$ cat src/rtl/bram_load_scheduler.sv
`default_nettype none
// ============================================================================
//  Module      : bram_load_scheduler
//  Description : Round-robin arbiter sharing one read-only parameter BRAM
//                between N_REQ burst loaders. One job runs at a time. The
//                block issues sequential reads, returns each word tagged with
//                the requester ID and word index, then pulses done.
//  Revision    : 1.0 - initial release
// ============================================================================
module bram_load_scheduler #(
    parameter int N_REQ      = 4,
    parameter int ID_W       = 2,
    parameter int W          = 8,
    parameter int ADDR_WIDTH = 18,
    parameter int LEN_W      = 10,
    parameter int RD_LAT     = 2
) (
    input  logic                        clk,
    input  logic                        rst,
    input  logic [N_REQ-1:0]            req,
    input  logic [N_REQ*ADDR_WIDTH-1:0] req_base,
    input  logic [N_REQ*LEN_W-1:0]      req_len,
    output logic [N_REQ-1:0]            grant,
    output logic [N_REQ-1:0]            done,
    output logic                        busy,
    output logic                        bram_en,
    output logic                        bram_ren,
    output logic [ADDR_WIDTH-1:0]       bram_addr,
    input  logic [W-1:0]                bram_dout,
    output logic                        rd_valid,
    output logic [W-1:0]                rd_data,
    output logic [ID_W-1:0]             rd_id,
    output logic [LEN_W-1:0]            rd_idx,
    output logic                        rd_last
);

    // Scheduler states
    localparam logic [1:0] c_ST_IDLE  = 2'd0;
    localparam logic [1:0] c_ST_ISSUE = 2'd1;
    localparam logic [1:0] c_ST_DRAIN = 2'd2;

    // Slot index reached by stepping 'off' places upward from 'ptr', wrapping at N_REQ
    function automatic logic [ID_W-1:0] f_rr_slot(input logic [ID_W-1:0] ptr, input int off);
        return ID_W'((int'(ptr) + off) % N_REQ);
    endfunction

    // ------------------------------------------------------------------------
    // Unpack the flat per-requester buses into arrays
    // ------------------------------------------------------------------------
    logic [ADDR_WIDTH-1:0] w_base [N_REQ];
    logic [LEN_W-1:0]      w_len  [N_REQ];

    for (genvar g = 0; g < N_REQ; g++) begin : g_unpack
        assign w_base[g] = req_base[g*ADDR_WIDTH +: ADDR_WIDTH];
        assign w_len[g]  = req_len[g*LEN_W +: LEN_W];
    end

    // ------------------------------------------------------------------------
    // Registered state
    // ------------------------------------------------------------------------
    logic [1:0]            r_state;
    logic                  r_busy;
    logic [ID_W-1:0]       r_rr;
    logic [ID_W-1:0]       r_id;
    logic [LEN_W-1:0]      r_len;
    logic [LEN_W-1:0]      r_cnt;
    logic [N_REQ-1:0]      r_grant;
    logic [N_REQ-1:0]      r_done;
    logic                  r_en;
    logic                  r_ren;
    logic [ADDR_WIDTH-1:0] r_addr;

    // Read tags travelling alongside the BRAM latency
    logic [RD_LAT-1:0]     r_pv;
    logic [RD_LAT-1:0]     r_plast;
    logic [LEN_W-1:0]      r_pidx [RD_LAT];

    // Registered return port
    logic                  r_rd_valid;
    logic [W-1:0]          r_rd_data;
    logic [ID_W-1:0]       r_rd_id;
    logic [LEN_W-1:0]      r_rd_idx;
    logic                  r_rd_last;

    // ------------------------------------------------------------------------
    // Combinational helpers
    // ------------------------------------------------------------------------
    logic                  w_found;
    logic [ID_W-1:0]       w_pick_id;
    logic [ADDR_WIDTH-1:0] w_pick_base;
    logic [LEN_W-1:0]      w_pick_len;
    logic                  w_issue_last;
    logic                  w_tail_valid;
    logic                  w_tail_last;
    logic [LEN_W-1:0]      w_tail_idx;
    logic [ID_W-1:0]       w_rr_next;

    // First requesting slot searching upward from the round-robin pointer
    always_comb begin
        w_found     = 1'b0;
        w_pick_id   = '0;
        w_pick_base = '0;
        w_pick_len  = '0;
        for (int i = 0; i < N_REQ; i++) begin
            if (!w_found && req[f_rr_slot(r_rr, i)]) begin
                w_found     = 1'b1;
                w_pick_id   = f_rr_slot(r_rr, i);
                w_pick_base = w_base[f_rr_slot(r_rr, i)];
                w_pick_len  = w_len[f_rr_slot(r_rr, i)];
            end
        end
    end

    // Burst bookkeeping and the word leaving the latency pipe this cycle
    always_comb begin
        w_issue_last = (r_cnt == r_len - LEN_W'(1));
        w_tail_valid = r_pv[RD_LAT-1];
        w_tail_last  = r_pv[RD_LAT-1] & r_plast[RD_LAT-1];
        w_tail_idx   = r_pidx[RD_LAT-1];
        w_rr_next    = (r_id == ID_W'(N_REQ - 1)) ? '0 : r_id + ID_W'(1);
    end

    // ------------------------------------------------------------------------
    // Job FSM: arbitrate in IDLE, stream addresses in ISSUE, wait in DRAIN
    // ------------------------------------------------------------------------
    always_ff @(posedge clk) begin
        if (rst) begin
            r_state <= c_ST_IDLE;
            r_busy  <= 1'b0;
            r_rr    <= '0;
            r_id    <= '0;
            r_len   <= '0;
            r_cnt   <= '0;
            r_grant <= '0;
            r_done  <= '0;
            r_en    <= 1'b0;
            r_ren   <= 1'b0;
            r_addr  <= '0;
        end else begin
            r_done <= '0;
            case (r_state)
                c_ST_IDLE: begin
                    if (w_found) begin
                        r_id    <= w_pick_id;
                        r_len   <= w_pick_len;
                        r_cnt   <= '0;
                        r_grant <= {{(N_REQ-1){1'b0}}, 1'b1} << w_pick_id;
                        r_en    <= 1'b1;
                        r_busy  <= 1'b1;
                        if (w_pick_len != '0) begin
                            r_ren   <= 1'b1;
                            r_addr  <= w_pick_base;
                            r_state <= c_ST_ISSUE;
                        end else begin
                            // Empty burst: straight to completion, no reads
                            r_state <= c_ST_DRAIN;
                        end
                    end
                end
                c_ST_ISSUE: begin
                    if (w_issue_last) begin
                        r_ren   <= 1'b0;
                        r_state <= c_ST_DRAIN;
                    end else begin
                        r_cnt  <= r_cnt + LEN_W'(1);
                        r_addr <= r_addr + ADDR_WIDTH'(1);
                    end
                end
                c_ST_DRAIN: begin
                    if (r_done != '0) begin
                        // Done cycle has been shown with grant still held; release now
                        r_grant <= '0;
                        r_en    <= 1'b0;
                        r_busy  <= 1'b0;
                        r_rr    <= w_rr_next;
                        r_state <= c_ST_IDLE;
                    end else if (r_len == '0 || w_tail_last) begin
                        // Aligned with the final word reaching the return port
                        r_done <= r_grant;
                    end
                end
                default: begin
                    r_state <= c_ST_IDLE;
                end
            endcase
        end
    end

    // Delay line carrying word index and last flag for each issued read
    always_ff @(posedge clk) begin
        if (rst) begin
            r_pv    <= '0;
            r_plast <= '0;
            for (int s = 0; s < RD_LAT; s++) begin
                r_pidx[s] <= '0;
            end
        end else begin
            r_pv[0]    <= r_ren;
            r_plast[0] <= r_ren & w_issue_last;
            r_pidx[0]  <= r_cnt;
            for (int s = 1; s < RD_LAT; s++) begin
                r_pv[s]    <= r_pv[s-1];
                r_plast[s] <= r_plast[s-1];
                r_pidx[s]  <= r_pidx[s-1];
            end
        end
    end

    // Capture returning BRAM data with its tags; idle fields are held at zero
    always_ff @(posedge clk) begin
        if (rst) begin
            r_rd_valid <= 1'b0;
            r_rd_data  <= '0;
            r_rd_id    <= '0;
            r_rd_idx   <= '0;
            r_rd_last  <= 1'b0;
        end else begin
            r_rd_valid <= w_tail_valid;
            r_rd_data  <= w_tail_valid ? bram_dout  : '0;
            r_rd_id    <= w_tail_valid ? r_id       : '0;
            r_rd_idx   <= w_tail_valid ? w_tail_idx : '0;
            r_rd_last  <= w_tail_last;
        end
    end

    // ------------------------------------------------------------------------
    // Outputs
    // ------------------------------------------------------------------------
    assign grant     = r_grant;
    assign done      = r_done;
    assign busy      = r_busy;
    assign bram_en   = r_en;
    assign bram_ren  = r_ren;
    assign bram_addr = r_addr;
    assign rd_valid  = r_rd_valid;
    assign rd_data   = r_rd_data;
    assign rd_id     = r_rd_id;
    assign rd_idx    = r_rd_idx;
    assign rd_last   = r_rd_last;

endmodule
`default_nettype wire

$ cat config.mk
export PLATFORM = asap7
export DESIGN_NAME = bram_load_scheduler
export DESIGN_NICKNAME = d
export VERILOG_FILES = /design/src/rtl/bram_load_scheduler.sv
export SDC_FILE = /design/constraint.sdc
export NUM_CORES = 1
export LEC_CHECK = 0
export BUFFER_PORTS_ARGS = -buffer_cell BUFx2_ASAP7_75t_R
export CAP_MARGIN = 20
export CELL_PAD_IN_SITES_DETAIL_PLACEMENT = 1
export CELL_PAD_IN_SITES_GLOBAL_PLACEMENT = 2
export CORE_MARGIN = 1
export CORE_UTILIZATION = 36
export CORNER = BC
export CTS_CLUSTER_DIAMETER = 10
export DETAILED_ROUTE_END_ITERATION = 10
export PLACE_DENSITY = 0.87
export SLEW_MARGIN = 20
export SYNTH_ARGS = -nofsm -noshare
export SYNTH_HDL_FRONTEND = slang
export SYNTH_SLANG_ARGS = --single-unit
$ cat constraint.sdc
# times in ps, capacitances in fF
create_clock -name clk -period 360 [get_ports clk]
set_input_delay 36 -clock clk [delete_from_list [all_inputs] [get_ports clk]]
set_output_delay 36 -clock clk [all_outputs]
set_load 5 [all_outputs]
==> results.md, run 1 <==
- Status: finished, final reports clean
- Die height: between 15 and 20 um
- Longest Clk Path Bufs: 2
- Global route overflow: 0
- Cell Area, Synth: 112.2 um2
- Vias: around 9000
- Via-to-Cell Ratio: ~7.5
- Total Routing Usage GR: 8.486%
- Skew-Pair Late Insertion Delay: a little over 50 ps
- Final GP Congestion: 0.5662
- Die boundary width: 19.65 um
- Pwr/cell area: 9828 nW/um2
- Area of the multi-input gates: approximately 73 um2
- Drt first pass iters: 4
- CP required: 398 ps
- Fin nets: roughly 1200
- Sequential share of the synthesized area: approximately 26%
- CP Data Arrival Time: about 400 ps
- Final Hold Fails: 0
- H-tree level count: 3
- Clock-pin slew on the worst setup and hold paths: 26 ps
- Final setup vio count: 0
- FMAX: ~2800 MHz
- Yosys cell types: 42
- Yosys warning total: 1
- Die area: approximately 390 um2
- Layout Skew: between 4 and 5 ps
- Period Utilization, post-route: around 100%
- Synth area leaders: DFFHQNx1 26%, AND2x2 9.1%, AO21x1 8.8%
- Worst IR Drop VDD: between 2000 and 3000 uV
- Largest net degree at the start of global routing: 62
- Final Max Tran Viols: 0
- Critical Path Fanout Max: 47
- Count of non-filler cells in the finished layout: 1210
- Critical path endpoint category: flip-flop
- Num Clock Sinks: 100
- Critical path class: reg -> reg
- Rows: 65
- Port-buffer cells: 176
- CTS tree: done
- Synth area leader: DFFHQNx1
- Max_cap viols: 0
- DR iter-0 viols: 260
- Min cycle time layout: between 300 and 400 ps
- HP Class: in -> reg
- Final cell utilization of the core: between 40 and 50%
- ANT cells: 0
- Post-synth top area share: 25.99%
- Placed insts: roughly 1200
- Area Overhead vs Synth: 14.16%
- Remaining DRCs: 0
- Rel. slew slack: between 50% and 60%
- Fillers: a little over 2000
- Root buffer cell: BUFx4
- Static Leak: slightly below 80 nW
- Core ar.: between 300 and 400 um2
- DP Wirelength: roughly 2100 um
- CP startpoint kind: flip-flop
- Post-Syn Instances: a little over 900
- Starting Density: ~36%
- Synthesis-stage register bit count: 100
- Share of layout cells above drive strength 1: 42.04%
- Synth Net Count: between 1000 and 1500
- Ports: around 180
- Wirelength per Cell: about 2.3 um
- Worst-Margin Slew: around 140 ps
- RSZ-0062 raised after global routing: no
- First-pass GRT wire length: between 4000 and 5000 um
- Drt total wl: 2769 um
- Sequential cell area: ~29 um2
- Post-route ant nets: 0
- Syn avg cell area: ~0.12 um2
- Vias in the first global route: about 8600
- CTS buffer count: 9
## Yosys cell counts (all sizes together)
cell type and n:
AOI221 15, OR2 20, OAI22 5, OA211 35
AOI21 36, NOR3 3, AND2 119, OAI21 15
AO222 2, AO22 5, DFFHQN 100, AO211 4
OA31 7, OR3 29, OA21 24, AOI211 18
AO221 53, OR4 11, INV 86, OR5 3
XOR2 6, AND3 11, AO21 113, AO32 11
AND4 13, BUF 78, XNOR2 6, AOI22 1
NAND2 50, NAND3 2, NOR2 51, AND5 3
## stage by stage
step / setup slack (ps) / power, W / hold slack [ps] / instance area [um2] / setup TNS (ps)
final: 7.421 / 0.001259 / 7.772 / 128.1 / 0
after global routing: 2.145 / 0.001299 / 5.186 / 128.1 / 0
after CTS: 10.26 / 0.001264 / 5.767 / 127.9 / 0
after detailed placement: -0.3852 / 0.001007 / 33.20 / 124.4 / -0.3852
after global placement: 4.860 / 0.001004 / 32.84 / 124.4 / 0
after floorplan: 62.58 / 0.0009104 / 32.61 / 112.2 / 0
## cell type report
class                   count  area share, %
repair buffers            207          12.36
inverters                  86          2.971
multi-input cells         671          56.87
well taps                 130          2.960
clock inverters             7          1.332
clock buffers               9         0.7171
flip-flops and latches    100          22.79
## power by group
| part | internal [W] | switching, W |
|---|---|---|
| clock | 0.0000845 | 0.000177 |
| sequential | 0.000471 | 0.0000430 |
| combinational | 0.000236 | 0.000248 |
| total | 0.000791 | 0.000468 |
## per-layer routing
metal	global-route usage, %	wire length [um]	part of all wire [%]	vias up
M7	0	0	0	-
M6	0	0	0	0
M5	2.862	135	4.9	0
M4	1.978	197	7.1	127
M3	16.50	1276	46	455
M2	19.95	1159	42	4907
M1	-	-	-	3617
## state kept, by name, summed over array words and instances (netlist names)
| name | flops |
|---|---|
| r_pidx | 20 |
| bram_addr | 18 |
| r_cnt | 10 |
| r_len | 10 |
| rd_idx | 10 |
| rd_data | 8 |
| done | 4 |
| grant | 4 |
| r_id | 2 |
| r_plast | 2 |
| r_pv | 2 |
| r_rr | 2 |
| r_state | 2 |
| rd_id | 2 |
| bram_en | 1 |
| bram_ren | 1 |
| rd_last | 1 |
| rd_valid | 1 |
## critical path: stages, from the launching register on
cell and delay, ps:
DFFHQNx2 50, BUFx6f 24, BUFx6f 28, AND3x1 17, OA21x2 28, OA211x2 28
AOI211x1 17, AND5x1 33, AND3x4 31, NOR2x2 16, BUFx6f 19, AOI221x1 12
## cells in the final DEF, fill, tap and decap left out, drive strengths merged, types with 5 or more instances in the layout
master,instances
DFFHQN,100
AO21,113
AND3,11
NAND2,50
OR3,29
XOR2,6
AO22,5
AO32,11
AOI221,15
AND4,13
OR4,11
OAI21,15
NOR2,51
XNOR2,6
AND2,119
BUF,216
AOI21,36
INV,89
OA211,35
OAI22,5
AOI211,18
OR2,20
OA31,7
AO221,53
OA21,24
## logic make-up (layout without fill, tap and decap cells)
| family | Yosys count | after routing | share of synthesized area (%) |
|---|---|---|---|
| and+or+nand+nor | 315 | 315 | 25.82 |
| AOI/OAI and AO/OA | 344 | 344 | 37.37 |
| buffers and inverters | 164 | 309 | 9.084 |
| xor gates and xnor gates | 12 | 12 | 1.728 |
| DFF | 100 | 100 | 25.99 |
## worst paths after layout
kind / from / endpoint / slack [ps] / depth (start not counted)
worst max-delay path: r_rr[0] / bram_addr[14] / 7 / 11
worst max register to register: r_rr[0] / bram_addr[14] / 7 / 11
worst min register to register: r_pidx[1][9] / rd_idx[9] / 32 / 1
worst min-delay path: bram_dout[7] / rd_data[7] / 8 / 3
## timing repair
action / CTS / global route
resized for setup: 0 / 3
endpoints found under the hold margin: 8 / 0
cloned: 0 / 0
pin swaps: 1 / 0
hold buffers: 8 / 0
endpoints found under the setup margin: 8 / 19
setup buffers: 2 / 1
Power figures use the tool's default switching activity.
==> run 2: changes to the inputs <==
--- a/config.mk
+++ b/config.mk
@@ -15,6 +15,7 @@
 export CTS_CLUSTER_DIAMETER = 10
 export DETAILED_ROUTE_END_ITERATION = 10
 export PLACE_DENSITY = 0.87
+export REMOVE_ABC_BUFFERS = 1
 export SLEW_MARGIN = 20
 export SYNTH_ARGS = -nofsm -noshare
 export SYNTH_HDL_FRONTEND = slang
==> results.md, run 2 (synthesized netlist as in run 1, its figures left out) <==
- Status: finished, final reports clean
- Slowest CP cell: DFFHQNx2
- Pwr/cell area: about 10000 nW/um2
- Critical path class: reg -> reg
- Via-to-Cell Ratio: approximately 7.6
- Count of non-filler cells in the finished layout: 1208
- Layout Skew: a little under 4 ps
- Starting Density: a little over a third
- CP required: about 400 ps
- Max FFs per register: 20
- Reg2reg start: r_rr[0]
- Skew-Pair Late Insertion Delay: about 51 ps
- DR iter-0 viols: between 300 and 400
- Final Hold Fails: 0
- Total Routing Usage GR: under 10%
- Final setup vio count: 0
- Remaining DRCs: 0
- Reg with most FFs: r_pidx
- H-tree level count: 3
- Longest Clk Path Bufs: 2
- Drt first pass iters: 4
- Global route overflow: 0
- Max_cap viols: 0
- HP Start: bram_dout[3]
- CTS buffer count: 9
- Fin nets: around 1200
- Drt total wl: around 2700 um
- Rows: between 60 and 70
- Rel. slew slack: between 50 and 60%
- Final cell utilization of the core: 41.27%
- Area Overhead vs Synth: 13.65%
- Root buffer cell: BUFx4
- Most frequent cells in the layout: 184 x BUFx2, 117 x AND2x2, 113 x AO21x1
- Clock-pin slew on the worst setup and hold paths: about 24 ps
- CP Cell Sequence: BUFx6f > BUFx6f > NAND2x1 > OA211x2 > AOI21x1 > AO221x1 > AOI221x1 > AND5x1 > AND3x4 > NOR2x2 > BUFx6f > AOI221x1
- Ports: 177
- Crit. Startpoint: r_rr[0]
- Die boundary width: between 15 and 20 um
- Hold_ws: ~6.4 ps
- CTS tree: done
- Critical Path Fanout Max: 36
- Post-route ant nets: 0
- FMAX: a little under 3000 MHz
- Final Max Tran Viols: 0
- Share of layout cells above drive strength 1: between 40% and 50%
- Static Leak: 76.72 nW
- Delay-heaviest family, CP: simple AND/OR/NAND/NOR gates
- Vias in the first global route: between 8000 and 9000
- Crit path top cell by count: BUFx6f
- CP startpoint kind: flip-flop
- Critical path endpoint category: flip-flop
- ANT cells: 0
- Num Clock Sinks: 100
- Most common cell after layout, fill and taps aside: BUFx2
- Vias: 9141
- HP Class: in -> reg
- Largest net degree at the start of global routing: 61
- Die height: about 20 um
- Core ar.: 309.0 um2
- Placed insts: 1183
- Setup TNS: 0 ps
- Final GP Congestion: between 0.5 and 0.6
- Wirelength per Cell: ~2.2 um
- Buf/Inv on CP: 3
- Die area: approximately 390 um2
- First-pass GRT wire length: 4214 um
- Period Utilization, post-route: 94.73%
- CP Data Arrival Time: about 380 ps
- DP Wirelength: about 2100 um
- Port-buffer cells: about 180
- Min cycle time layout: roughly 340 ps
- Worst-Margin Slew: around 130 ps
- RSZ-0062 raised after global routing: no
- CP peak stage delay: 52 ps
- Worst IR Drop VDD: around 3000 uV
-- run 2: cell types whose count changed in the layout (fill, tap and decap cells not counted), sizes merged --
cell,delta
CKINVDC,-3
INV,+2
BUF,-1
-- run 2: layout make-up --
type	instances	area (um2)
Clock buffer	10	1.356
Clock inverter	6	0.9331
Fill cell	2017	181.4
Inverter	86	3.805
Multi-Input combinational cell	671	72.84
Sequential cell	100	29.17
Tap cell	130	3.791
Timing Repair Buffer	205	15.60
-- run 2: path summary, 6_finish.rpt --
path	end	slack, ps	depth (start not counted)
min reg2reg	r_pidx[1][8]	31	1
max	bram_addr[6]	19	12
min	rd_data[3]	6	3
max reg2reg	bram_addr[6]	19	12
-- run 2: tightest hold or removal path: cells and delay by family --
family,cells,cell delay (ps)
and+or+nand+nor,1,13
buffers and inverters,2,22
-- run 2: routing by layer --
| layer | track usage [%] | wire length [um] |
|---|---|---|
| M2 | 19.45 | 1058 |
| M3 | 15.84 | 1251 |
| M4 | 2.932 | 271 |
| M5 | 2.067 | 96 |
| M6 | 0 | 0 |
| M7 | 0 | 0 |
-- run 2: what timing repair did --
| action | in CTS | in global routing |
|---|---|---|
| setup endpoints to repair | 0 | 10 |
| hold buffers | 8 | 0 |
| endpoints found under the hold margin | 8 | 0 |
| setup buffers | 0 | 1 |
| resized for setup | 0 | 0 |
-- run 2: through the flow --
step | total power (W) | setup WS, ps | instance area, um2
6_report | 0.001278 | 18.98 | 127.5
3_5_place_dp | 0.001010 | 4.497 | 124.5
2_1_floorplan | 0.0008869 | -363.1 | 105.8
4_1_cts | 0.001280 | 14.44 | 127.4
5_1_grt | 0.001319 | 9.613 | 127.5
3_3_place_gp | 0.001007 | 9.668 | 124.5
-- run 2: power by group --
| group | internal [W] | switching, W | leakage (nW) |
|---|---|---|---|
| registers | 0.000471 | 0.0000435 | 16.4 |
| logic | 0.000234 | 0.000248 | 58.6 |
| clock network | 0.000114 | 0.000167 | 1.76 |
==> run 3: changes to the inputs <==
--- a/config.mk
+++ b/config.mk
@@ -14,6 +14,8 @@
 export CORNER = BC
 export CTS_CLUSTER_DIAMETER = 10
 export DETAILED_ROUTE_END_ITERATION = 10
+export GPL_TIMING_DRIVEN = 0
+export HOLD_SLACK_MARGIN = 12.0
 export PLACE_DENSITY = 0.87
 export REMOVE_ABC_BUFFERS = 1
 export SLEW_MARGIN = 20
==> results.md, run 3 (synthesized netlist as in run 1, its figures left out) <==
- Static Leak: 82.92 nW
- Wirelength per Cell: between 2 and 2.5 um
- Most frequent cells in the layout: 193 x BUFx2, 117 x AND2x2, 113 x AO21x1
- Period Utilization, post-route: approximately 99%
- Longest Clk Path Bufs: 2
- Post-route ant nets: 0
- DP Wirelength: between 1500 and 2000 um
- Port-buffer cells: 176
- Starting Density: 36.31%
- Vias in the first global route: about 8800
- Min cycle time layout: 355.3 ps
- Rows: 65
- Crit. Startpoint: r_rr[1]
- Reg2Reg Setup Slack: 5 ps
- Die height: ~20 um
- CTS buffer count: 9
- CP startpoint kind: flip-flop
- FMAX: around 2800 MHz
- Final cell utilization of the core: a little over two fifths
- Clock-pin slew on the worst setup and hold paths: approximately 23 ps
- Final setup vio count: 0
- CP required: around 400 ps
- Layout Skew: about 3.8 ps
- CP Data Arrival Time: approximately 400 ps
- Critical path endpoint category: flip-flop
- Total Routing Usage GR: 8.463%
- M4 WL post-DR: 253 um
- Via-to-Cell Ratio: 7.522
- Remaining DRCs: 0
- Reg with most FFs: r_pidx
- Vias: slightly above 9000
- RSZ-0062 raised after global routing: no
- Share of layout cells above drive strength 1: a little over two fifths
- HP Start: rst
- Drt first pass iters: 4
- Setup TNS: 0 ps
- Ports: around 180
- Pwr/cell area: ~10000 nW/um2
- DR iter-0 viols: between 200 and 300
- Rel. slew slack: between 50% and 60%
- Sequential cell area: a little under 30 um2
- Fin nets: between 1000 and 1500
- Global route overflow: 0
- ANT cells: 0
- Max_cap viols: 0
- Final GP Congestion: around 0.54
- Fillers: between 2000 and 2500
- Reg2reg start: r_rr[1]
- Root buffer cell: BUFx4
- Die boundary width: a little under 20 um
- WL M3: ~1300 um
- Area Overhead vs Synth: 17.53%
- Worst-Margin Slew: 152.4 ps
- CTS tree: done
- Status: finished, final reports clean
- Max FFs per register: 20
- Num Clock Sinks: 100
- Largest net degree at the start of global routing: 65
- H-tree level count: 3
- Critical path class: reg -> reg
- Critical Path Fanout Max: 21
- Final Hold Fails: 0
- Core ar.: just over 300 um2
- Skew-Pair Late Insertion Delay: 51 ps
- Most common cell after layout, fill and taps aside: BUFx2
- Final Max Tran Viols: 0
- HP Class: in -> reg
- Worst IR Drop VDD: between 2000 and 3000 uV
- Area of the multi-input gates: 73.08 um2
- First-pass GRT wire length: around 4300 um
- Hold_ws: approximately 15 ps
- Wl on M2: around 1100 um
- Die area: 386.2 um2
- Drt total wl: between 2000 and 3000 um
[run 3: changes by cell type in the layout (fill, tap and decap cells not counted), sizes merged]
cell  previous run  this run
BUF            215       238
INV             91        89
AND3            11        12
OR4             11        12
[run 3: cell type report]
cell class              instances  share of cell area (%)
well taps                     130                   2.875
clock buffers                  12                   1.537
clock inverters                 4                  0.4423
inverters                      86                   2.985
flip-flops and latches        100                   22.16
multi-input cells             673                   55.42
repair buffers                226                   14.58
[run 3: path summary, 6_finish.rpt]
| check | to | cells after the start |
|---|---|---|
| worst min-delay path | r_cnt[4] | 3 |
| worst min register to register | r_plast[1] | 1 |
| worst max-delay path | bram_addr[1] | 12 |
| worst max register to register | bram_addr[1] | 12 |
[run 3: stage by stage]
step           instances  instance area, um2  total power [W]  setup slack [ps]
3_5_place_dp        1169               124.2         0.001006            -91.24
3_3_place_gp        1163               122.4         0.001003            -523.0
2_1_floorplan        857               105.8        0.0008869            -363.1
5_1_grt             1231               131.9         0.001364            0.2566
4_1_cts             1215               129.8         0.001322             1.195
6_report            1231               131.9         0.001322             4.714
[run 3: repair_timing]
action | CTS | global route
setup endpoints to repair | 21 | 21
setup buffers | 12 | 11
hold endpoints to repair | 8 | 9
gates cloned | 2 | 2
gates resized for setup | 7 | 2
pin swaps | 3 | 7
hold buffers | 16 | 1
[run 3: critical path: stages, from the launching register on]
cell and delay [ps]:
DFFHQNx3 69, INVx1 22, BUFx12 27, AND4x1 18, OR4x2 38, BUFx3 18
AOI221x1 10, OA211x2 24, AND4x2 32, AND3x4 26, NOR2x2 13, BUFx6f 18
AOI221x1 12
[run 3: routing by layer]
metal,GRT usage [%],part of all wire [%]
M7,0,0
M5,2.120,3.5
M3,16.68,47
M4,2.719,9.1
M6,0,0
M2,19.60,41
[run 3: where the power goes]
part | switching [W] | internal, W
registers | 0.0000426 | 0.000471
logic | 0.000249 | 0.000245
clock network | 0.000154 | 0.000161
